This run uses the IHP SG13G2 PDK with a modified .lib file. The gates' delay, capacitance and power values were changed, so the results differ from those of the original IHP SG13G2. The other PDK files (.lef, .gds, wire RC) are unchanged.

$ cat src/rtl/control_unit.sv
// Hardwired fetch/decode/execute sequencer for the 32-bit single-bus datapath.
// Define CU_DIV_EN to build the divide sequence (DWAIT state and reset_div).
module control_unit (
  input  logic       clk,
  input  logic       clr,
  input  logic       run,
  input  logic [31:0] ir,
  input  logic       con,
  input  logic       calc_finished,
  output logic       dp_clr,
  output logic [4:0] op_sel,
  output logic       R_out,
  output logic       MDR_out,
  output logic       PC_out,
  output logic       Zlo_out,
  output logic       Zhi_out,
  output logic       HI_out,
  output logic       LO_out,
  output logic       In_out,
  output logic       C_out,
  output logic       Rin,
  output logic       MDR_rd,
  output logic       MAR_rd,
  output logic       HI_rd,
  output logic       LO_rd,
  output logic       Zhi_rd,
  output logic       Zlo_rd,
  output logic       PC_rd,
  output logic       Out_rd,
  output logic       Y_rd,
  output logic       IR_rd,
  output logic       IncPC,
  output logic       Read,
  output logic       Write,
  output logic       Gra,
  output logic       Grb,
  output logic       Grc,
  output logic       BAout,
  output logic       CONin,
  output logic       reset_div,
  output logic       halted,
  output logic       illegal
);

  localparam logic [4:0] OP_LD   = 5'b00000;
  localparam logic [4:0] OP_LDI  = 5'b00001;
  localparam logic [4:0] OP_ST   = 5'b00010;
  localparam logic [4:0] OP_ADD  = 5'b00011;
  localparam logic [4:0] OP_MUL  = 5'b01111;
  localparam logic [4:0] OP_DIV  = 5'b10000;
  localparam logic [4:0] OP_BR   = 5'b10010;
  localparam logic [4:0] OP_IN   = 5'b10110;
  localparam logic [4:0] OP_OUT  = 5'b10111;
  localparam logic [4:0] OP_MFHI = 5'b11000;
  localparam logic [4:0] OP_MFLO = 5'b11001;
  localparam logic [4:0] OP_NOP  = 5'b11010;
  localparam logic [4:0] OP_HALT = 5'b11011;

  typedef enum logic [3:0] {
    S_RST,
    S_T0, S_T1, S_T2, S_T3, S_T4, S_T5, S_T6, S_T7,
`ifdef CU_DIV_EN
    S_DWAIT,
`endif
    S_HALT
  } state_e;

  state_e     state_q, state_d;
  logic [4:0] opcode;

  assign opcode = ir[31:27];

  // Only the opcode field drives decode; the rest of IR belongs to the datapath.
  logic unused_inputs;
  assign unused_inputs = ^{ir[26:0], calc_finished};

  // NOTE: state registers use non-blocking assignments so every flop samples
  // pre-edge values; clr is sampled on the edge, not asynchronously.
  always_ff @(posedge clk) begin
    if (!clr) state_q <= S_RST;
    else      state_q <= state_d;
  end

  // NOTE: every output and state_d gets a default before the case so that no
  // path through this block can leave a signal unassigned and infer a latch.
  always_comb begin
    state_d   = state_q;
    op_sel    = OP_ADD;
    dp_clr    = 1'b0;
    R_out     = 1'b0;
    MDR_out   = 1'b0;
    PC_out    = 1'b0;
    Zlo_out   = 1'b0;
    Zhi_out   = 1'b0;
    HI_out    = 1'b0;
    LO_out    = 1'b0;
    In_out    = 1'b0;
    C_out     = 1'b0;
    Rin       = 1'b0;
    MDR_rd    = 1'b0;
    MAR_rd    = 1'b0;
    HI_rd     = 1'b0;
    LO_rd     = 1'b0;
    Zhi_rd    = 1'b0;
    Zlo_rd    = 1'b0;
    PC_rd     = 1'b0;
    Out_rd    = 1'b0;
    Y_rd      = 1'b0;
    IR_rd     = 1'b0;
    IncPC     = 1'b0;
    Read      = 1'b0;
    Write     = 1'b0;
    Gra       = 1'b0;
    Grb       = 1'b0;
    Grc       = 1'b0;
    BAout     = 1'b0;
    CONin     = 1'b0;
    reset_div = 1'b0;
    halted    = 1'b0;
    illegal   = 1'b0;

    case (state_q)
      S_RST: begin
        dp_clr  = 1'b1;
        op_sel  = 5'b00000;
        state_d = S_T0;
      end

      S_T0: begin
        if (!run) begin
          op_sel = 5'b00000;
        end else begin
          PC_out  = 1'b1;
          MAR_rd  = 1'b1;
          IncPC   = 1'b1;
          state_d = S_T1;
        end
      end

      S_T1: begin
        Read    = 1'b1;
        MDR_rd  = 1'b1;
        state_d = S_T2;
      end

      S_T2: begin
        MDR_out = 1'b1;
        IR_rd   = 1'b1;
        state_d = S_T3;
      end

      S_T3: begin
        state_d = S_T0;
        case (opcode) inside
          [5'd3:5'd14]: begin
            Grb = 1'b1; R_out = 1'b1; Y_rd = 1'b1; state_d = S_T4;
          end
          OP_MUL: begin
            Gra = 1'b1; R_out = 1'b1; Y_rd = 1'b1; state_d = S_T4;
          end
`ifdef CU_DIV_EN
          OP_DIV: begin
            Gra = 1'b1; R_out = 1'b1; Y_rd = 1'b1; state_d = S_T4;
          end
`endif
          OP_LD, OP_LDI, OP_ST: begin
            Grb = 1'b1; BAout = 1'b1; Y_rd = 1'b1; state_d = S_T4;
          end
          OP_BR: begin
            Gra = 1'b1; R_out = 1'b1; CONin = 1'b1; state_d = S_T4;
          end
          OP_IN:   begin In_out = 1'b1; Gra = 1'b1; Rin = 1'b1; end
          OP_OUT:  begin Gra = 1'b1; R_out = 1'b1; Out_rd = 1'b1; end
          OP_MFHI: begin HI_out = 1'b1; Gra = 1'b1; Rin = 1'b1; end
          OP_MFLO: begin LO_out = 1'b1; Gra = 1'b1; Rin = 1'b1; end
          OP_NOP:  ;
          OP_HALT: state_d = S_HALT;
          default: illegal = 1'b1;
        endcase
      end

      S_T4: begin
        state_d = S_T5;
        case (opcode) inside
          [5'd3:5'd14]: begin
            Grc = 1'b1; R_out = 1'b1; op_sel = opcode; Zlo_rd = 1'b1;
          end
          OP_MUL: begin
            Grb = 1'b1; R_out = 1'b1; op_sel = OP_MUL; Zhi_rd = 1'b1; Zlo_rd = 1'b1;
          end
`ifdef CU_DIV_EN
          OP_DIV: begin
            Grb = 1'b1; R_out = 1'b1; op_sel = OP_DIV; reset_div = 1'b1;
            state_d = S_DWAIT;
          end
`endif
          OP_LD, OP_LDI, OP_ST: begin C_out = 1'b1; Zlo_rd = 1'b1; end
          OP_BR:   begin PC_out = 1'b1; Y_rd = 1'b1; end
          default: state_d = S_T0;
        endcase
      end

`ifdef CU_DIV_EN
      // Divider operands stay on the bus until the divider reports completion.
      S_DWAIT: begin
        Grb    = 1'b1;
        R_out  = 1'b1;
        op_sel = OP_DIV;
        if (calc_finished) begin
          Zhi_rd  = 1'b1;
          Zlo_rd  = 1'b1;
          state_d = S_T5;
        end
      end
`endif

      S_T5: begin
        state_d = S_T6;
        case (opcode) inside
          [5'd3:5'd14], OP_LDI: begin
            Zlo_out = 1'b1; Gra = 1'b1; Rin = 1'b1; state_d = S_T0;
          end
          OP_MUL, OP_DIV: begin Zlo_out = 1'b1; LO_rd = 1'b1; end
          OP_LD, OP_ST:   begin Zlo_out = 1'b1; MAR_rd = 1'b1; end
          OP_BR:          begin C_out = 1'b1; Zlo_rd = 1'b1; end
          default:        state_d = S_T0;
        endcase
      end

      S_T6: begin
        state_d = S_T0;
        case (opcode)
          OP_MUL, OP_DIV: begin Zhi_out = 1'b1; HI_rd = 1'b1; end
          OP_LD: begin Read = 1'b1; MDR_rd = 1'b1; state_d = S_T7; end
          OP_ST: begin Gra = 1'b1; R_out = 1'b1; MDR_rd = 1'b1; state_d = S_T7; end
          OP_BR: begin Zlo_out = 1'b1; PC_rd = con; end
          default: ;
        endcase
      end

      S_T7: begin
        state_d = S_T0;
        case (opcode)
          OP_LD:   begin MDR_out = 1'b1; Gra = 1'b1; Rin = 1'b1; end
          OP_ST:   Write = 1'b1;
          default: ;
        endcase
      end

      S_HALT: begin
        halted = 1'b1;
        op_sel = 5'b00000;
      end

      default: state_d = S_RST;
    endcase
  end

endmodule

$ cat config.mk
export PLATFORM = ihp-sg13g2
export DESIGN_NAME = control_unit
export DESIGN_NICKNAME = d
export VERILOG_FILES = /design/src/rtl/control_unit.sv
export SDC_FILE = /design/constraint.sdc
export NUM_CORES = 1
export LEC_CHECK = 0
export BUFFER_PORTS_ARGS = -buffer_cell sg13g2_buf_2
export CAP_MARGIN = 20
export CORE_AREA = 20 20 83 86
export CTS_CLUSTER_DIAMETER = 100
export DETAILED_ROUTE_END_ITERATION = 16
export DIE_AREA = 0 0 103 106
export GPL_TIMING_DRIVEN = 0
export LIB_FILES = /design/modified/sg13g2_stdcell_typ_1p20V_25C.lib
export PLACE_DENSITY_LB_ADDON = 0.12
export SYNTH_ARGS = -nofsm -noshare
export SYNTH_HDL_FRONTEND = slang
export SYNTH_SLANG_ARGS = --single-unit
$ cat constraint.sdc
create_clock -name clk -period 1.35 [get_ports clk]
set_clock_uncertainty 0.15 [all_clocks]
set_input_delay 0.0675 -clock clk [delete_from_list [all_inputs] [get_ports clk]]
set_output_delay 0.0675 -clock clk [all_outputs]
set_load 0.005 [all_outputs]
$ cat ihp-sg13g2_excerpts/config.mk
# Some lines of ihp-sg13g2/config.mk
# A value set with ?= is a default, which the design's own settings replace.
export DONT_USE_CELLS += \
sg13g2_lgcp_1 \
sg13g2_sighold \
sg13g2_slgcp_1 \
sg13g2_dfrbp_2
export IO_PLACER_V ?= Metal2
export IO_PLACER_H ?= Metal3
export MIN_ROUTING_LAYER    ?= Metal2
export MAX_ROUTING_LAYER    ?= Metal5
$ cat ihp-sg13g2_excerpts/tech.lef
# Some lines of ihp-sg13g2/lef/sg13g2_tech.lef
LAYER Metal2
  TYPE ROUTING ;
  DIRECTION VERTICAL ;
  PITCH 0.48 ;
  WIDTH 0.20 ;
END Metal2
LAYER Metal3
  TYPE ROUTING ;
  DIRECTION HORIZONTAL ;
  PITCH 0.42 ;
  WIDTH 0.20 ;
END Metal3
LAYER Metal4
  TYPE ROUTING ;
  DIRECTION VERTICAL ;
  PITCH 0.48 ;
  WIDTH 0.20 ;
END Metal4
LAYER Metal5
  TYPE ROUTING ;
  DIRECTION HORIZONTAL ;
  PITCH 0.42 ;
  WIDTH 0.20 ;
END Metal5
# Some lines of ihp-sg13g2/lef/sg13g2_stdcell.lef
SITE CoreSite
  CLASS CORE ;
  SIZE 0.48 BY 3.78 ;
END CoreSite
$ cat ihp-sg13g2_excerpts/setRC.tcl
# Some lines of ihp-sg13g2/setRC.tcl
# kohm/um and pF/um, for estimates until the routed wires are extracted.
set_layer_rc -layer Metal2 -resistance 2.53519E-03 -capacitance 1.69121E-04
set_layer_rc -layer Metal3 -resistance 1.54329E-03 -capacitance 1.82832E-04
set_layer_rc -layer Metal4 -resistance 6.31424E-04 -capacitance 1.66454E-04
set_layer_rc -layer Metal5 -resistance 6.84051E-04 -capacitance 8.57431E-05
set_wire_rc -signal -resistance 2.07259E-03 -capacitance 1.73072E-04
set_wire_rc -clock -resistance 2.48603E-03 -capacitance 1.44812E-04
$ cat ihp-sg13g2_excerpts/modified/cells.lib
/* modified .lib (not the original values) */
/* Excerpt of the modified library that the flow read. Cells: for some kinds of gate, the type with
   the most instances after synthesis of the first run. It also covers part of the worst setup path
   after layout of the first run. Some of that path's arcs have their delay table, with only the
   index points near the path's slews and loads. Further tables are examples, with their first few
   index points only. Everything else is left out. */
/* /design/modified/sg13g2_stdcell_typ_1p20V_25C.lib (modified) */
library (sg13g2_stdcell_typ_1p20V_25C) {
  delay_model : table_lookup;
  capacitive_load_unit (1,pf);
  leakage_power_unit : "1pW";
  time_unit : "1ns";
  voltage_unit : "1V";
  nom_voltage : 1.2;
  power_lut_template (POWER_7x7ds1) {
    variable_1 : input_transition_time;
    variable_2 : total_output_net_capacitance;
  }
  lu_table_template (TIMING_DELAY_7x7ds1) {
    variable_1 : input_net_transition;
    variable_2 : total_output_net_capacitance;
  }
  power_lut_template (passive_POWER_7x1ds1) {
    variable_1 : input_transition_time;
  }
  cell (sg13g2_a21oi_1) {
    area : 9.072;
    cell_leakage_power : 224.375;
    pin (Y) {
      direction : "output";
      function : "!((A1*A2)+B1)";
      max_capacitance : 0.3;
      timing () {
        related_pin : "A1";
        timing_sense : negative_unate;
        timing_type : combinational;
        cell_rise (TIMING_DELAY_7x7ds1) {
          index_1 ("0.0186, 0.0966");
          index_2 ("0.001, 0.0234");
          values ( \
            "0.0722417, 0.275203", \
            "0.111878, 0.325189" \
          );
        }
      }
    }
    pin (A1) {
      direction : "input";
      capacitance : 0.00328517;
    }
    pin (A2) {
      direction : "input";
      capacitance : 0.00332394;
    }
    pin (B1) {
      direction : "input";
      capacitance : 0.00313734;
    }
  }
  cell (sg13g2_and2_1) {
    area : 9.072;
    cell_leakage_power : 166.508;
    pin (X) {
      direction : "output";
      function : "(A*B)";
      max_capacitance : 0.3;
      timing () {
        related_pin : "A";
        timing_sense : positive_unate;
        timing_type : combinational;
        cell_rise (TIMING_DELAY_7x7ds1) {
          index_1 ("0.0186, 0.0966");
          index_2 ("0.001, 0.0234");
          values ( \
            "0.0775681, 0.158046", \
            "0.11523, 0.196847" \
          );
        }
      }
    }
    pin (A) {
      direction : "input";
      capacitance : 0.00279682;
    }
    pin (B) {
      direction : "input";
      capacitance : 0.00278973;
    }
  }
  cell (sg13g2_buf_16) {
    area : 45.36;
    pin (X) {
      direction : "output";
      function : "A";
      max_capacitance : 4.8;
      timing () {
        related_pin : "A";
        timing_sense : positive_unate;
        timing_type : combinational;
        cell_fall (TIMING_DELAY_7x7ds1) {
          index_1 ("0.0186, 0.0966, 0.174");
          index_2 ("0.001, 0.3744");
          values ( \
            "0.0738538, 0.151585", \
            "0.117184, 0.196429", \
            "0.145953, 0.227587" \
          );
        }
      }
    }
    pin (A) {
      direction : "input";
      capacitance : 0.0158564;
    }
  }
  cell (sg13g2_buf_2) {
    area : 9.072;
    pin (X) {
      direction : "output";
      function : "A";
      max_capacitance : 0.6;
      timing () {
        related_pin : "A";
        timing_sense : positive_unate;
        timing_type : combinational;
        cell_fall (TIMING_DELAY_7x7ds1) {
          index_1 ("0.0966, 0.174, 0.3294");
          index_2 ("0.001, 0.0468, 0.078");
          values ( \
            "0.113875, 0.187374, 0.228585", \
            "0.141783, 0.217511, 0.258901", \
            "0.181156, 0.262451, 0.303773" \
          );
        }
      }
    }
    pin (A) {
      direction : "input";
      capacitance : 0.00243591;
    }
  }
  cell (sg13g2_buf_8) {
    area : 23.5872;
    cell_leakage_power : 1537.77;
    pin (X) {
      direction : "output";
      function : "A";
      max_capacitance : 2.4;
      timing () {
        related_pin : "A";
        timing_sense : positive_unate;
        timing_type : combinational;
        cell_fall (TIMING_DELAY_7x7ds1) {
          index_1 ("0.0186, 0.0966");
          index_2 ("0.001, 0.1872");
          values ( \
            "0.0737577, 0.150443", \
            "0.117232, 0.195333" \
          );
        }
      }
      internal_power () {
        related_pin : "A";
        rise_power (POWER_7x7ds1) {
          index_1 ("0.0186, 0.0966, 0.174");
          index_2 ("0.001, 0.1872");
          values ( \
            "0.036906, 0.0411269", \
            "0.036179, 0.0390997", \
            "0.0366333, 0.0384884" \
          );
        }
      }
    }
    pin (A) {
      direction : "input";
      capacitance : 0.00796618;
    }
  }
  cell (sg13g2_dfrbpq_1) {
    area : 48.9888;
    cell_leakage_power : 1245.66;
    pin (Q) {
      direction : "output";
      function : "IQ";
      max_capacitance : 0.3;
    }
    pin (CLK) {
      direction : "input";
      capacitance : 0.00254811;
      internal_power () {
        rise_power (passive_POWER_7x1ds1) {
          index_1 ("0.0186, 0.0966, 0.174");
          values ( \
            "0.0117096, 0.0113001, 0.0113281" \
          );
        }
      }
    }
    pin (D) {
      direction : "input";
      capacitance : 0.00130605;
    }
    pin (RESET_B) {
      direction : "input";
      capacitance : 0.00467973;
    }
    ff (IQ,IQN) {
      clear : "RESET_B'";
      clocked_on : "CLK";
      next_state : "D";
    }
  }
  cell (sg13g2_dfrbpq_2) {
    area : 50.8032;
    pin (Q) {
      direction : "output";
      function : "IQ";
      max_capacitance : 0.6;
      timing () {
        related_pin : "CLK";
        timing_sense : non_unate;
        timing_type : rising_edge;
        cell_fall (TIMING_DELAY_7x7ds1) {
          index_1 ("0.0186, 0.0966");
          index_2 ("0.001, 0.0468, 0.078");
          values ( \
            "0.153452, 0.210835, 0.24309", \
            "0.188023, 0.24534, 0.277629" \
          );
        }
      }
    }
    pin (CLK) {
      direction : "input";
      capacitance : 0.00255674;
    }
    pin (D) {
      direction : "input";
      capacitance : 0.00130942;
    }
    pin (RESET_B) {
      direction : "input";
      capacitance : 0.00472026;
    }
    ff (IQ,IQN) {
      clear : "RESET_B'";
      clocked_on : "CLK";
      next_state : "D";
    }
  }
  cell (sg13g2_inv_1) {
    area : 5.4432;
    cell_leakage_power : 168.849;
    pin (Y) {
      direction : "output";
      function : "!(A)";
      max_capacitance : 0.3;
      timing () {
        related_pin : "A";
        timing_sense : negative_unate;
        timing_type : combinational;
        cell_rise (TIMING_DELAY_7x7ds1) {
          index_1 ("0.0186, 0.0966");
          index_2 ("0.001, 0.0234");
          values ( \
            "0.0263228, 0.108668", \
            "0.0509868, 0.163045" \
          );
        }
      }
    }
    pin (A) {
      direction : "input";
      capacitance : 0.00260938;
    }
  }
  cell (sg13g2_nand2_1) {
    area : 7.2576;
    cell_leakage_power : 163.304;
    pin (Y) {
      direction : "output";
      function : "!(A*B)";
      max_capacitance : 0.3;
    }
    pin (A) {
      direction : "input";
      capacitance : 0.00253962;
    }
    pin (B) {
      direction : "input";
      capacitance : 0.00262075;
    }
  }
  cell (sg13g2_nand4_1) {
    area : 10.8864;
    pin (Y) {
      direction : "output";
      function : "!(A*B*C*D)";
      max_capacitance : 0.3;
      timing () {
        related_pin : "D";
        timing_sense : negative_unate;
        timing_type : combinational;
        cell_fall (TIMING_DELAY_7x7ds1) {
          index_1 ("0.0186, 0.0966");
          index_2 ("0.001, 0.0234, 0.039");
          values ( \
            "0.0804676, 0.253063, 0.371936", \
            "0.10553, 0.281285, 0.400508" \
          );
        }
      }
    }
    pin (A) {
      direction : "input";
      capacitance : 0.00252651;
    }
    pin (B) {
      direction : "input";
      capacitance : 0.0026491;
    }
    pin (C) {
      direction : "input";
      capacitance : 0.00266558;
    }
    pin (D) {
      direction : "input";
      capacitance : 0.00263942;
    }
  }
  cell (sg13g2_nor2_1) {
    area : 7.2576;
    cell_leakage_power : 146.775;
    pin (Y) {
      direction : "output";
      function : "!(A+B)";
      max_capacitance : 0.3;
      internal_power () {
        related_pin : "B";
        rise_power (POWER_7x7ds1) {
          index_1 ("0.0186, 0.0966");
          index_2 ("0.001, 0.0234");
          values ( \
            "0.0025335, 0.00300736", \
            "0.00243888, 0.00272008" \
          );
        }
      }
    }
    pin (A) {
      direction : "input";
      capacitance : 0.00243254;
    }
    pin (B) {
      direction : "input";
      capacitance : 0.00233525;
    }
  }
  cell (sg13g2_nor4_2) {
    area : 21.7728;
    pin (Y) {
      direction : "output";
      function : "!(A+B+C+D)";
      max_capacitance : 0.6;
      timing () {
        related_pin : "D";
        timing_sense : negative_unate;
        timing_type : combinational;
        cell_rise (TIMING_DELAY_7x7ds1) {
          index_1 ("0.0186, 0.0966");
          index_2 ("0.001, 0.0468");
          values ( \
            "0.0778324, 0.424893", \
            "0.108171, 0.456914" \
          );
        }
      }
    }
    pin (A) {
      direction : "input";
      capacitance : 0.0046071;
    }
    pin (B) {
      direction : "input";
      capacitance : 0.00457373;
    }
    pin (C) {
      direction : "input";
      capacitance : 0.00453765;
    }
    pin (D) {
      direction : "input";
      capacitance : 0.00442718;
    }
  }
  cell (sg13g2_o21ai_1) {
    area : 9.072;
    cell_leakage_power : 288.739;
    pin (Y) {
      direction : "output";
      function : "!((A1+A2)*B1)";
      max_capacitance : 0.3;
      timing () {
        related_pin : "A1";
        timing_sense : negative_unate;
        timing_type : combinational;
        cell_rise (TIMING_DELAY_7x7ds1) {
          index_1 ("0.0186, 0.0966, 0.174");
          index_2 ("0.001, 0.0234, 0.039");
          values ( \
            "0.062831, 0.210209, 0.311125", \
            "0.0896274, 0.24067, 0.341852", \
            "0.107051, 0.266739, 0.368291" \
          );
        }
      }
    }
    pin (A1) {
      direction : "input";
      capacitance : 0.00293325;
    }
    pin (A2) {
      direction : "input";
      capacitance : 0.00290632;
    }
    pin (B1) {
      direction : "input";
      capacitance : 0.00279238;
    }
  }
  cell (sg13g2_or2_2) {
    area : 10.8864;
    cell_leakage_power : 401.804;
    pin (X) {
      direction : "output";
      function : "(A+B)";
      max_capacitance : 0.6;
      timing () {
        related_pin : "A";
        timing_sense : positive_unate;
        timing_type : combinational;
        cell_rise (TIMING_DELAY_7x7ds1) {
          index_1 ("0.0186, 0.0966, 0.174");
          index_2 ("0.001, 0.0468");
          values ( \
            "0.0872164, 0.181025", \
            "0.14164, 0.236455", \
            "0.178818, 0.27644" \
          );
        }
      }
    }
    pin (A) {
      direction : "input";
      capacitance : 0.00248065;
    }
    pin (B) {
      direction : "input";
      capacitance : 0.00230647;
    }
  }
  cell (sg13g2_tiehi) {
    area : 7.2576;
    cell_leakage_power : 89.4218;
    pin (L_HI) {
      direction : "output";
      function : "1";
    }
  }
  cell (sg13g2_xnor2_1) {
    area : 14.5152;
    cell_leakage_power : 440.173;
    pin (Y) {
      direction : "output";
      function : "!(A^B)";
      max_capacitance : 0.3;
      timing () {
        related_pin : "A";
        timing_sense : non_unate;
        timing_type : combinational;
        cell_rise (TIMING_DELAY_7x7ds1) {
          index_1 ("0.0186, 0.0966");
          index_2 ("0.001, 0.0234");
          values ( \
            "0.069627, 0.238611", \
            "0.10488, 0.279786" \
          );
        }
      }
    }
    pin (A) {
      direction : "input";
      capacitance : 0.00494718;
    }
    pin (B) {
      direction : "input";
      capacitance : 0.00447771;
    }
  }
}
# results with the modified .lib
## Word-level counts from Yosys, hierarchy flattened

Index checks and enable logic that the tools add are counted.
Widths: inputs -> output; s select.

| word-level totals | value |
|---|---|
| register bits | 4 |
| input port bits | 37 |
| output and inout bits | 37 |
| word-level logic and storage cells | 172 |

| operators by class | value |
|---|---|
| $lt $le $gt $ge | 2 |
| eq/ne operators | 21 |
| multiplexer cells | 137 |
| bitwise gates (word level) | 1 |
| reductions and logical operators | 10 |

Operator list:

| cell | number |
|---|---|
| $mux 1 | 99 |
| $mux 4 | 13 |
| $eq 5x5->1 const B | 8 |
| $pmux 4 s9 | 1 |
| $mux 3 | 8 |
| $pmux 1 s2 | 10 |
| $eq 4x3->1 const B | 4 |
| $pmux 5 s3 | 1 |
| $reduce_or 2->1 | 5 |
| $eq 4x2->1 const B | 2 |
| $eq 4x4->1 const B | 2 |
| $pmux 1 s3 | 2 |
| $eq 5x1->1 const B | 1 |
| $eq 5x2->1 const B | 1 |
| $eq 5x4->1 const B | 1 |
| $ge 5x2->1 const B | 1 |
| $le 5x4->1 const B | 1 |
| $logic_not 5->1 | 1 |
| $mux 5 | 1 |
| $eq 4x1->1 const B | 1 |
| $logic_not 4->1 | 1 |
| $pmux 1 s4 | 1 |
| $reduce_or 3->1 | 1 |
| $mux 2 | 1 |
| other kinds (4) | 4 |

## Depth between registers and ports, before layout

Gate-level depths: netlist of the first run.

| depth | value |
|---|---|
| word-level depth | 12 |
| gate-level depth with buffers | 6 |
| depth with buffers taken out | 4 |

## Worst setup path before layout of the first run

Ideal clock, no wire load.

| timing | value |
|---|---|
| path kind | reg2reg |
| from | register state_q[0] |
| to | register state_q[3] |
| library setup time | 112 ps |
| arrival | 835 ps |
| data required time | 1088 ps |
| setup slack | 253 ps |
| stages on the path, launching flop included | 6 |
| period minus slack after synthesis | 1097 ps |
| path through | dfrbpq_1 buf_8 nor2_2 nand4_1 nor4_1 a21o_1 |

| between the ends | value |
|---|---|
| longest elaborated chain between the ends | 3 |

RTL lines:

| element | RTL line | text |
|---|---|---|
| start: declaration | 68 | `state_e state_q, state_d;` |
| start signal: assignment | 81 | `else state_q <= state_d;` |
| $eq 4x4->1 (tied with other cells) | 122 | `case (state_q)` |
| $reduce_or 2->1 (no line) (tied with other cells) | -- |  |
| $pmux 4 s9 / $reduce_and 2->1 (equally long branches) | -- |  |

Several ways; a longest one is shown, not always the timed one.
A chain may end at the register's enable or synchronous reset.

## Worst setup path in the final report of the first run

| timing | value |
|---|---|
| from | register state_q[3] |
| to | output port HI_out |

| between the ends | value |
|---|---|
| longest elaborated chain between the ends | 2 |

RTL lines:

| element | RTL line | text |
|---|---|---|
| $eq 4x3->1 | 122 |  |
| $mux 1 | 122 |  |
| end: declaration | 17 | `output logic HI_out,` |

Every way passes these cells.

## The excerpt's cells in the synthesized netlist of the first run

Instances and area:

| cell type | number | total area (um^2) |
|---|---|---|
| nor2_1 | 18 | 130.6 |
| o21ai_1 | 13 | 117.9 |
| a21oi_1 | 12 | 108.9 |
| inv_1 | 10 | 54.4 |
| buf_8 | 9 | 212.3 |
| nand2_1 | 8 | 58.1 |
| nand4_1 | 5 | 54.4 |
| and2_1 | 5 | 45.4 |
| dfrbpq_1 | 4 | 196.0 |
| or2_2 | 3 | 32.7 |
| nor4_2 | 1 | 21.8 |
| xnor2_1 | 1 | 14.5 |
| buf_2 | 1 | 9.1 |
| tiehi | 1 | 7.3 |
| other types (21) | 62 | 651.3 |
| total | 153 | 1714.5 |

## Cell delays on the worst setup path of the routed design of the first run

Loads are pin plus wire capacitance. Wire resistance can move a delay away from a plain table lookup.

| launch | value |
|---|---|
| path kind | reg2out |
| clock arrival at the launching flip-flop | 0.1606 ns |

Arc by arc:

| cell type | pins | edges | input wire delay (ns) | input transition (ns) | fanout | output load (pF) | cell delay (ns) |
|---|---|---|---|---|---|---|---|
| dfrbpq_2 | CLK -> Q | rise -> fall | 0.0000 | 0.0342 | 2 | 0.0138 | 0.1763 |
| buf_8 | A -> X | fall -> fall | 0.0002 | 0.0315 | 3 | 0.0298 | 0.0927 |
| buf_16 | A -> X | fall -> fall | 0.0006 | 0.0309 | 7 | 0.0302 | 0.0867 |
| nor2b_2 | A -> Y | fall -> rise | 0.0005 | 0.0256 | 4 | 0.0237 | 0.1259 |
| buf_2 | A -> X | rise -> rise | 0.0002 | 0.1401 | 2 | 0.0166 | 0.1540 |
| nand4_1 | D -> Y | rise -> fall | 0.0003 | 0.0560 | 2 | 0.0072 | 0.1409 |
| buf_2 | A -> X | fall -> fall | 0.0001 | 0.1308 | 2 | 0.0143 | 0.1478 |
| nor4_2 | D -> Y | fall -> rise | 0.0001 | 0.0436 | 1 | 0.0050 | 0.1175 |
| buf_2 | A -> X | rise -> rise | 0.0001 | 0.1371 | 1 | 0.0093 | 0.1394 |

| end of the path | value |
|---|---|
| arrival | 1.3441 ns |
| data required time | 1.1325 ns |
| setup slack | -0.2116 ns |

# results with the modified .lib
==> results of run 1 <==
-- worst register-to-register path: cells and delay by family, from the launching register on --
family          cells  stage delay (ns)
simple gates        3             0.46
buf+inv             4             0.46
flops               1             0.18
compound gates      1             0.18
-- worst max path at each step --
stage	cells after the start	startpoint	to	slack, ns
after floorplan	5	state_q[0]	state_q[3]	0.25
after global placement	8	ir[30]	Zhi_out	-0.04
after detailed placement	9	ir[30]	Zhi_out	-0.28
after CTS	8	state_q[3]	R_out	-0.08
after global routing	8	state_q[3]	HI_out	-0.27
final	8	state_q[3]	HI_out	-0.21
-- cell type report --
type | instances | area, µm² | share of cell area [%]
Clock buffer | 3 | 27.22 | 0.8792
Tie cell | 6 | 43.55 | 1.407
Inverter | 10 | 56.25 | 1.817
Sequential cell | 4 | 203.2 | 6.565
Timing Repair Buffer | 102 | 1212 | 39.16
Buffer | 10 | 210.5 | 6.800
Multi-Input combinational cell | 123 | 1343 | 43.38
-- logic make-up (layout without fill, tap and decap cells) --
group	after synthesis	in the layout
buffers and inverters	24	125
AO/OA/AOI/OAI	33	33
flip-flops	4	4
XOR/XNOR	1	1
other	2	6
AND/OR/NAND/NOR	89	89
-- cells in the mapped netlist --
| master | count | area share (%) |
|---|---|---|
| a21o_1 | 4 | 3.0 |
| a21oi_1 | 12 | 6.3 |
| a221oi_1 | 1 | 0.85 |
| a22oi_1 | 3 | 1.9 |
| and2_1 | 5 | 2.6 |
| and3_1 | 1 | 0.74 |
| and4_1 | 1 | 0.85 |
| and4_2 | 1 | 0.95 |
| buf_1 | 3 | 1.3 |
| buf_2 | 1 | 0.53 |
| buf_4 | 1 | 0.85 |
| buf_8 | 9 | 12 |
| dfrbpq_1 | 4 | 11 |
| inv_1 | 10 | 3.2 |
| nand2_1 | 8 | 3.4 |
| nand2b_1 | 7 | 3.7 |
| nand3_1 | 7 | 3.7 |
| nand3b_1 | 2 | 1.5 |
| nand4_1 | 5 | 3.2 |
| nor2_1 | 18 | 7.6 |
| nor2_2 | 2 | 1.3 |
| nor2b_1 | 8 | 4.2 |
| nor2b_2 | 2 | 1.5 |
| nor3_1 | 5 | 2.6 |
| nor3_2 | 1 | 0.95 |
| nor4_1 | 6 | 3.8 |
| nor4_2 | 1 | 1.3 |
| o21ai_1 | 13 | 6.9 |
| or2_1 | 3 | 1.6 |
| or2_2 | 3 | 1.9 |
| or3_1 | 2 | 1.5 |
| or4_1 | 1 | 0.85 |
| tiehi | 1 | 0.42 |
| tielo | 1 | 0.42 |
| xnor2_1 | 1 | 0.85 |
-- routing by layer --
layer | share of wire, % | vias to the layer above | GRT usage, % | routed length (µm)
Metal1 | - | 731 | - | -
Metal2 | 44 | 758 | 21.06 | 3366
Metal3 | 41 | 191 | 11.52 | 3093
Metal4 | 15 | 0 | 0.2299 | 1172
Metal5 | 0 | - | 0 | 0
-- placed cells by master, fill, tap and decap left out, drive strengths merged --
cell type  count
a21o           4
a21oi         12
a221oi         1
a22oi          3
and2           5
and3           1
and4           2
buf          115
dfrbpq         4
inv           10
nand2          8
nand2b         7
nand3          7
nand3b         2
nand4          5
nor2          20
nor2b         10
nor3           6
nor4           7
o21ai         13
or2            6
or3            2
or4            1
tiehi          4
tielo          2
xnor2          1
-- metrics by stage --
stage	cells	total power [W]	util [%]	setup slack, ns
2_1_floorplan	157	0.0003272	-	0.2530
4_1_cts	248	0.0005159	71.49	-0.08473
6_report	258	0.0005883	82.02	-0.2116
3_5_place_dp	209	0.0004021	58.22	-0.2797
3_3_place_gp	199	0.0003903	56.30	-0.03727
5_1_grt	258	0.0006092	82.02	-0.2734
-- power groups by stage --
stage                     sequential, W  combinational, W   clock, W
after floorplan                0.000184          0.000143          0
after global placement         0.000184          0.000206          0
after detailed placement       0.000185          0.000218          0
after CTS                      0.000187          0.000257  0.0000719
after global routing           0.000188          0.000344  0.0000775
final                          0.000187          0.000329  0.0000723
-- repair_timing --
| item | CTS | global route |
|---|---|---|
| hold endpoints to repair | 0 | 0 |
| setup endpoints to repair | 38 | 36 |
| setup buffers | 38 | 19 |
| hold buffers | 0 | 0 |
| gates resized for setup | 39 | 43 |
| pin swaps | 21 | 27 |
==> metrics.md, run 1 <==
| Metric | Value |
|---|---|
| Switching power of the nets | `0.0001908 W` |
| Max-slew violation count | `0` |
| Unrepaired setup endpoints after global routing | `true` |
| Internal | `0.0003974 W` |
| Tcrit/Tclk final | `115.7%` |
| CTS Sinks | `4` |
| Crit-path max FO | `7` |
| Placed cell area | `2197 µm²` |
| Vias per cell | `6.512` |
| Sw frac | `32.43%` |
| Worst Setup End Kind | `primary output` |
| Post-DRT Antenna Nets | `0` |
| Power per cell area | `190.1 nW/µm²` |
| CP top delay family | `buffers and inverters` |
| CP max-delay cell | `dfrbpq_2` |
| Root buffer cell | `buf_2` |
| Clock Latency Late Sink | `0.16 ns` |
| Hold endpoint | `state_q[0]` |
| I/O pin count | `74` |
| R2R Path Start | `state_q[3]` |
| Hold WS | `0.02814 ns` |
| # nets final | `297` |
| Yosys reg bits | `4` |
| Largest register FFs | `4` |
| Compound-Gate Fraction of Synth Area | `18.94%` |
| Cts bufs inserted | `3` |
| HP Start | `clr` |
| Share of post-route cells with drive strength above 1 | `46.12%` |
| Regs by FF count | `state_q (4)` |
| Hold depth | `3` |
| WL per Instance | `29.58 µm` |
| Grt total ovfl | `0` |
| Final WS setup | `-0.2116 ns` |
| Netlist cell types | `35` |
| Max-fanout violation count | `0` |
| Rel. slew slack | `87.50%` |
| Worst Path Required | `1.13 ns` |
| VDD IR-drop max | `3.540 mV` |
| WP buf/inv | `5` |
| Max Root-Sink Buffers | `2` |
| Vias in the first global route | `1,450` |
| DRC Markers | `0` |
| Final hold vios | `0` |
| Initial Util | `45.43%` |
| Tightest Hold Check Type | `in -> reg` |
| Synth Instances | `153` |
| First-pass GRT wire length | `9.532 mm` |
| H-tree level count | `1` |
| Layout area overhead | `80.53%` |
| R2R Setup Slk | `-0.19 ns` |
| Fmax | `0.6404 GHz` |
| Largest family of logic cells by synthesized area | `simple AND/OR/NAND/NOR gates` |
| Die Span X | `103 µm` |
| Die ar. | `10,920 µm²` |
| Slowest Stage Delay on Critical Path | `0.18 ns` |
| Logic pwr share | `55.9%` |
| Critical Path Most Common Cell | `buf_2` |
| Share of power burned in registers | `31.8%` |
| Status | `finished with violations` |
| Crit-path cells | `buf_8 -> buf_16 -> nor2b_2 -> buf_2 -> nand4_1 -> buf_2 -> nor4_2 -> buf_2` |
| Failing checks | `setup timing` |
| Initial antenna violation count | `0` |
| RD Place Congestion | `0.5213` |
| Post-Syn Area | `1715 µm²` |
| Post-synthesis mux area share | `0%` |
| Clk pwr share | `12.3%` |
| CTS tree | `done` |
| Crit path arrival time | `1.34 ns` |
| Filler cell count | `147` |
| Num tapcells | `0` |
| Leakage power | `154.9 nW` |
| Reg2reg path depth | `8` |
| Initial DRC count | `184` |
| Die height | `106 µm` |
| Largest net degree at the start of global routing | `9` |
| Clock-pin slew on the worst setup and hold paths | `0.03 ns` |
| Via count | `1,680` |
| Setup Viol. Count Final | `22` |
| Max-Cap Viols | `0` |
| Reg-to-reg endpoint | `state_q[3]` |
| Ys Warns | `1` |
| Post-synthesis average cell area | `11.21 µm²` |
| Setup CP Type | `reg -> out` |
| HPWL Detailed | `4.224 mm` |
| Min Tclk post-route | `1.562 ns` |
| Biggest register | `state_q` |
| N_diodes | `0` |
| GRT Total Usage | `7.832%` |
| Drt pass-1 iters | `4` |
| Worst slew pin tran | `0.3134 ns` |
| Final TNS setup | `-1.934 ns` |
| WL final | `7.632 mm` |
| Sequential share of the synthesized area | `11.43%` |
| Post-route cell area | `3095 µm²` |
| Simple-gate share of the synthesized area | `49.74%` |
| CP Launch Type | `register` |
| Standard-cell rows | `16` |
| Xor-xnor portion of the synthesized cell area | `0.8466%` |
| Core ar. | `3774 µm²` |
| Buffers on Ports | `42` |
Note: power is estimated with default switching activity, not from simulation.
==> run 2: changes to the inputs <==
--- a/config.mk
+++ b/config.mk
@@ -14,6 +14,7 @@
 export GPL_TIMING_DRIVEN = 0
 export LIB_FILES = /design/modified/sg13g2_stdcell_typ_1p20V_25C.lib
 export PLACE_DENSITY_LB_ADDON = 0.12
+export SETUP_SLACK_MARGIN = 0.1
 export SYNTH_ARGS = -nofsm -noshare
 export SYNTH_HDL_FRONTEND = slang
 export SYNTH_SLANG_ARGS = --single-unit
==> constraint.sdc (replaced) <==
create_clock -name clk -period 1.35 [get_ports clk]
set_clock_uncertainty 0.15 [all_clocks]
set_input_delay 0.0675 -clock clk [delete_from_list [all_inputs] [get_ports clk]]
set_output_delay 0.0675 -clock clk [all_outputs]
set_load 0.05 [all_outputs]
# results with the modified .lib
==> metrics.md, run 2 <==
| Metric | Value |
|---|---|
| Worst_ep grt | `C_out` |
| Root buffer cell | `buf_2` |
| Buffers on Ports | `42` |
| Most common cell in the synthesized netlist | `nor2_1` |
| Max Root-Sink Buffers | `2` |
| I/O pin count | `74` |
| Area leader, netlist | `buf_8` |
| Setup WS pre-CTS | `-0.3650 ns` |
| Ys Warns | `1` |
| Die Span X | `103 µm` |
| Worst ep type | `primary output` |
| Cts bufs inserted | `3` |
| Hold buffer count at cts | `0` |
| Initial Util | `45.43%` |
| Die height | `106 µm` |
| RD Place Congestion | `0.5682` |
| H-tree level count | `1` |
| Synth top area cells | `buf_8 (12%), dfrbpq_1 (11%), nor2_1 (7.6%)` |
| Netlist cell types | `35` |
| Post-Syn Area | `1715 µm²` |
| Primary FF master, synth | `dfrbpq_1` |
| Synth Instances | `153` |
| Inst Count DP | `209` |
| Standard-cell rows | `16` |
| Largest net degree at the start of global routing | `9` |
| Err | `[ERROR DPL-0038] Utilization greater than 100%, impossible to legalize` |
| Failing step | `global routing` |
| Yosys reg bits | `4` |
| HPWL Detailed | `4.375 mm` |
| Synth top cells by count | `nor2_1 (18), o21ai_1 (13), a21oi_1 (12)` |
| Post-synthesis average cell area | `11.21 µm²` |
| Placed cell area | `2281 µm²` |
| Sequential share of the synthesized area | `11.43%` |
| Post-synth top area share | `12.38%` |
| CTS Sinks | `4` |
| Status | `did not finish` |
run 2: cell families after synthesis:
family,synth area share (%)
AOI/OAI and AO/OA,18.94
xor gates and xnor gates,0.8466
buffers and inverters,18.20
DFF,11.43
other,0.8466
and+or+nand+nor,49.74
run 2: timing repair:
item | CTS
gates resized for setup | 128
setup buffers | 43
endpoints found under the setup margin | 39
pin swaps | 32
run 2: through the flow:
stage / TNS (ns) / hold WS [ns]
CTS: -2.135 / 0.04358
detailed placement: -5.182 / 0.2034
global placement: -0.2776 / 0.1764
floorplan: -0.6615 / 0.04173
==> run 3: changes to the inputs <==
==> config.mk (replaced) <==
export PLATFORM = ihp-sg13g2
export DESIGN_NAME = control_unit
export DESIGN_NICKNAME = d
export VERILOG_FILES = /design/src/rtl/control_unit.sv
export SDC_FILE = /design/constraint.sdc
export NUM_CORES = 1
export LEC_CHECK = 0
export BUFFER_PORTS_ARGS = -buffer_cell sg13g2_buf_2
export CAP_MARGIN = 20
export CORE_AREA = 20 20 111 114
export DETAILED_ROUTE_END_ITERATION = 16
export DIE_AREA = 0 0 131 134
export GPL_TIMING_DRIVEN = 0
export LIB_FILES = /design/modified/sg13g2_stdcell_typ_1p20V_25C.lib
export PLACE_DENSITY_LB_ADDON = 0.15
export SYNTH_ARGS = -nofsm -noshare
export SYNTH_HDL_FRONTEND = slang
export SYNTH_SLANG_ARGS = --single-unit
# results with the modified .lib
==> metrics.md, run 3 (synthesis results as in run 1) <==
| Metric | Value |
|---|---|
| Initial antenna violation count | `0` |
| Via count | `1,515` |
| Tot Pwr | `0.0007340 W` |
| Tcrit/Tclk final | `110.7%` |
| Buffers on Ports | `42` |
| DRC Markers | `0` |
| Setup WS pre-CTS | `-0.3454 ns` |
| H-tree level count | `1` |
| Cts bufs inserted | `3` |
| Largest net degree at the start of global routing | `9` |
| Vias in the first global route | `1,471` |
| Drt pass-1 iters | `4` |
| Post-DRT Antenna Nets | `0` |
| Slowest Stage Delay on Critical Path | `0.19 ns` |
| Setup CP Type | `reg -> out` |
| Standard-cell rows | `24` |
| Initial Util | `20.83%` |
| Final hold vios | `0` |
| CTS tree | `done` |
| HPWL Detailed | `4.884 mm` |
| Clock Latency Late Sink | `0.18 ns` |
| Worst Setup End Kind | `primary output` |
| Max Root-Sink Buffers | `2` |
| Biggest register | `state_q` |
| R2R Path Start | `state_q[0]` |
| Grt total ovfl | `0` |
| Unrepaired setup endpoints after global routing | `true` |
| Max-fanout violation count | `0` |
| Most frequent cells in the layout | `buf_1 (46), buf_8 (43), buf_2 (18), o21ai_1 (13), nor2_2 (12)` |
| Crit-path cells | `buf_8 -> buf_16 -> buf_1 -> a21oi_1 -> o21ai_1 -> nor2b_1 -> o21ai_1 -> buf_8` |
| First-pass GRT wire length | `10.01 mm` |
| Root buffer cell | `buf_4` |
| Initial DRC count | `109` |
| CP Launch Type | `register` |
| Reg2reg path depth | `8` |
| Tightest Hold Check Type | `in -> reg` |
| Final WS setup | `-0.1442 ns` |
| Setup Viol. Count Final | `29` |
| Num tapcells | `0` |
| Crit-path max FO | `4` |
| Reg-to-reg endpoint | `state_q[3]` |
| Regs by FF count | `state_q (4)` |
| RD Place Congestion | `0.5105` |
| R2R Setup Slk | `-0.01 ns` |
| HP Start | `ir[29]` |
| CP max-delay cell | `dfrbpq_2` |
| Leakage power | `556.3 nW` |
| CTS Sinks | `4` |
| Worst slew pin tran | `0.2662 ns` |
| WP buf/inv | `4` |
| VDD IR-drop max | `1.539 mV` |
| Hold WS | `0.04870 ns` |
| Max-Cap Viols | `0` |
| Inst Count DP | `209` |
| Core ar. | `8230 µm²` |
| Rel. slew slack | `89.38%` |
| Min Tclk post-route | `1.494 ns` |
| Clock-pin slew on the worst setup and hold paths | `0.03 ns` |
| # nets final | `303` |
| Crit path arrival time | `1.28 ns` |
| Worst Path Required | `1.13 ns` |
| CP top delay family | `buffers and inverters` |
| Die height | `134 µm` |
| Die ar. | `17,550 µm²` |
| Layout area overhead | `110.3%` |
| Largest register FFs | `4` |
| GRT Total Usage | `5.024%` |
| Die Span X | `131 µm` |
| CP startpoint | `state_q[2]` |
| WL final | `6.838 mm` |
| Status | `finished with violations` |
| N_diodes | `0` |
| Hold depth | `3` |
| Power per cell area | `203.6 nW/µm²` |
| Max-slew violation count | `0` |
| Fmax | `0.6693 GHz` |
| Share of post-route cells with drive strength above 1 | `45.45%` |
| Post-route insts no fill | `264` |
| Vias per cell | `5.739` |
| WL per Instance | `25.90 µm` |
| Hold endpoint | `state_q[3]` |
| Commonest non-fill, non-tap cell in the layout | `buf_1` |
| Failing checks | `setup timing` |
| I/O pin count | `74` |
-- run 3: what timing repair did --
action                     4_1_cts  5_1_grt
gates resized for setup        117       29
hold endpoints to repair         1        0
setup buffers                   50       16
setup endpoints to repair       39       38
pin swaps                       37       27
hold buffers                     1        0
-- run 3: cell type report --
type | count | area (µm²)
buffer | 10 | 210.5
clock buffer | 3 | 43.55
fill | 516 | 4625
inverter | 10 | 56.25
multi-input combinational | 123 | 1370
sequential | 4 | 203.2
tie | 6 | 43.55
timing repair buffer | 108 | 1678
-- run 3: layer usage --
| metal | wire (µm) | vias to the layer above | global-route usage (%) | part of all wire (%) |
|---|---|---|---|---|
| Metal1 | - | 747 | - | - |
| Metal2 | 3437 | 704 | 12.85 | 50 |
| Metal3 | 3034 | 64 | 7.929 | 44 |
| Metal4 | 365 | 0 | 0 | 5.3 |
| Metal5 | 0 | - | 0 | 0 |
-- run 3: power breakdown --
| part | switching [W] | internal, W |
|---|---|---|
| registers | 0.00000790 | 0.000183 |
| clock network | 0.0000319 | 0.0000805 |
| logic | 0.000208 | 0.000222 |
| total | 0.000248 | 0.000485 |
-- run 3: worst max-delay path by stage --
stage	endpoint	slack (ns)	cells after the start
6_report	op_sel[1]	-0.14	8
5_1_grt	Gra	-0.22	7
4_1_cts	C_out	-0.13	6
3_5_place_dp	Zhi_out	-0.35	9
3_3_place_gp	Zhi_out	-0.13	8
2_1_floorplan	Out_rd	-0.23	4
-- run 3: through the flow --
step	utilization [%]	TNS (ns)	instance area, µm²
5_1_grt	43.81	-4.008	3605
2_1_floorplan	-	-0.6410	1798
3_3_place_gp	26.48	-0.9072	2179
6_report	43.81	-1.836	3605
3_5_place_dp	27.36	-5.515	2252
4_1_cts	40.81	-2.177	3358
-- run 3: worst min-delay path: stages --
cell and delay (ns):
buf_4 0.11, nor4_2 0.06, a21o_1 0.11
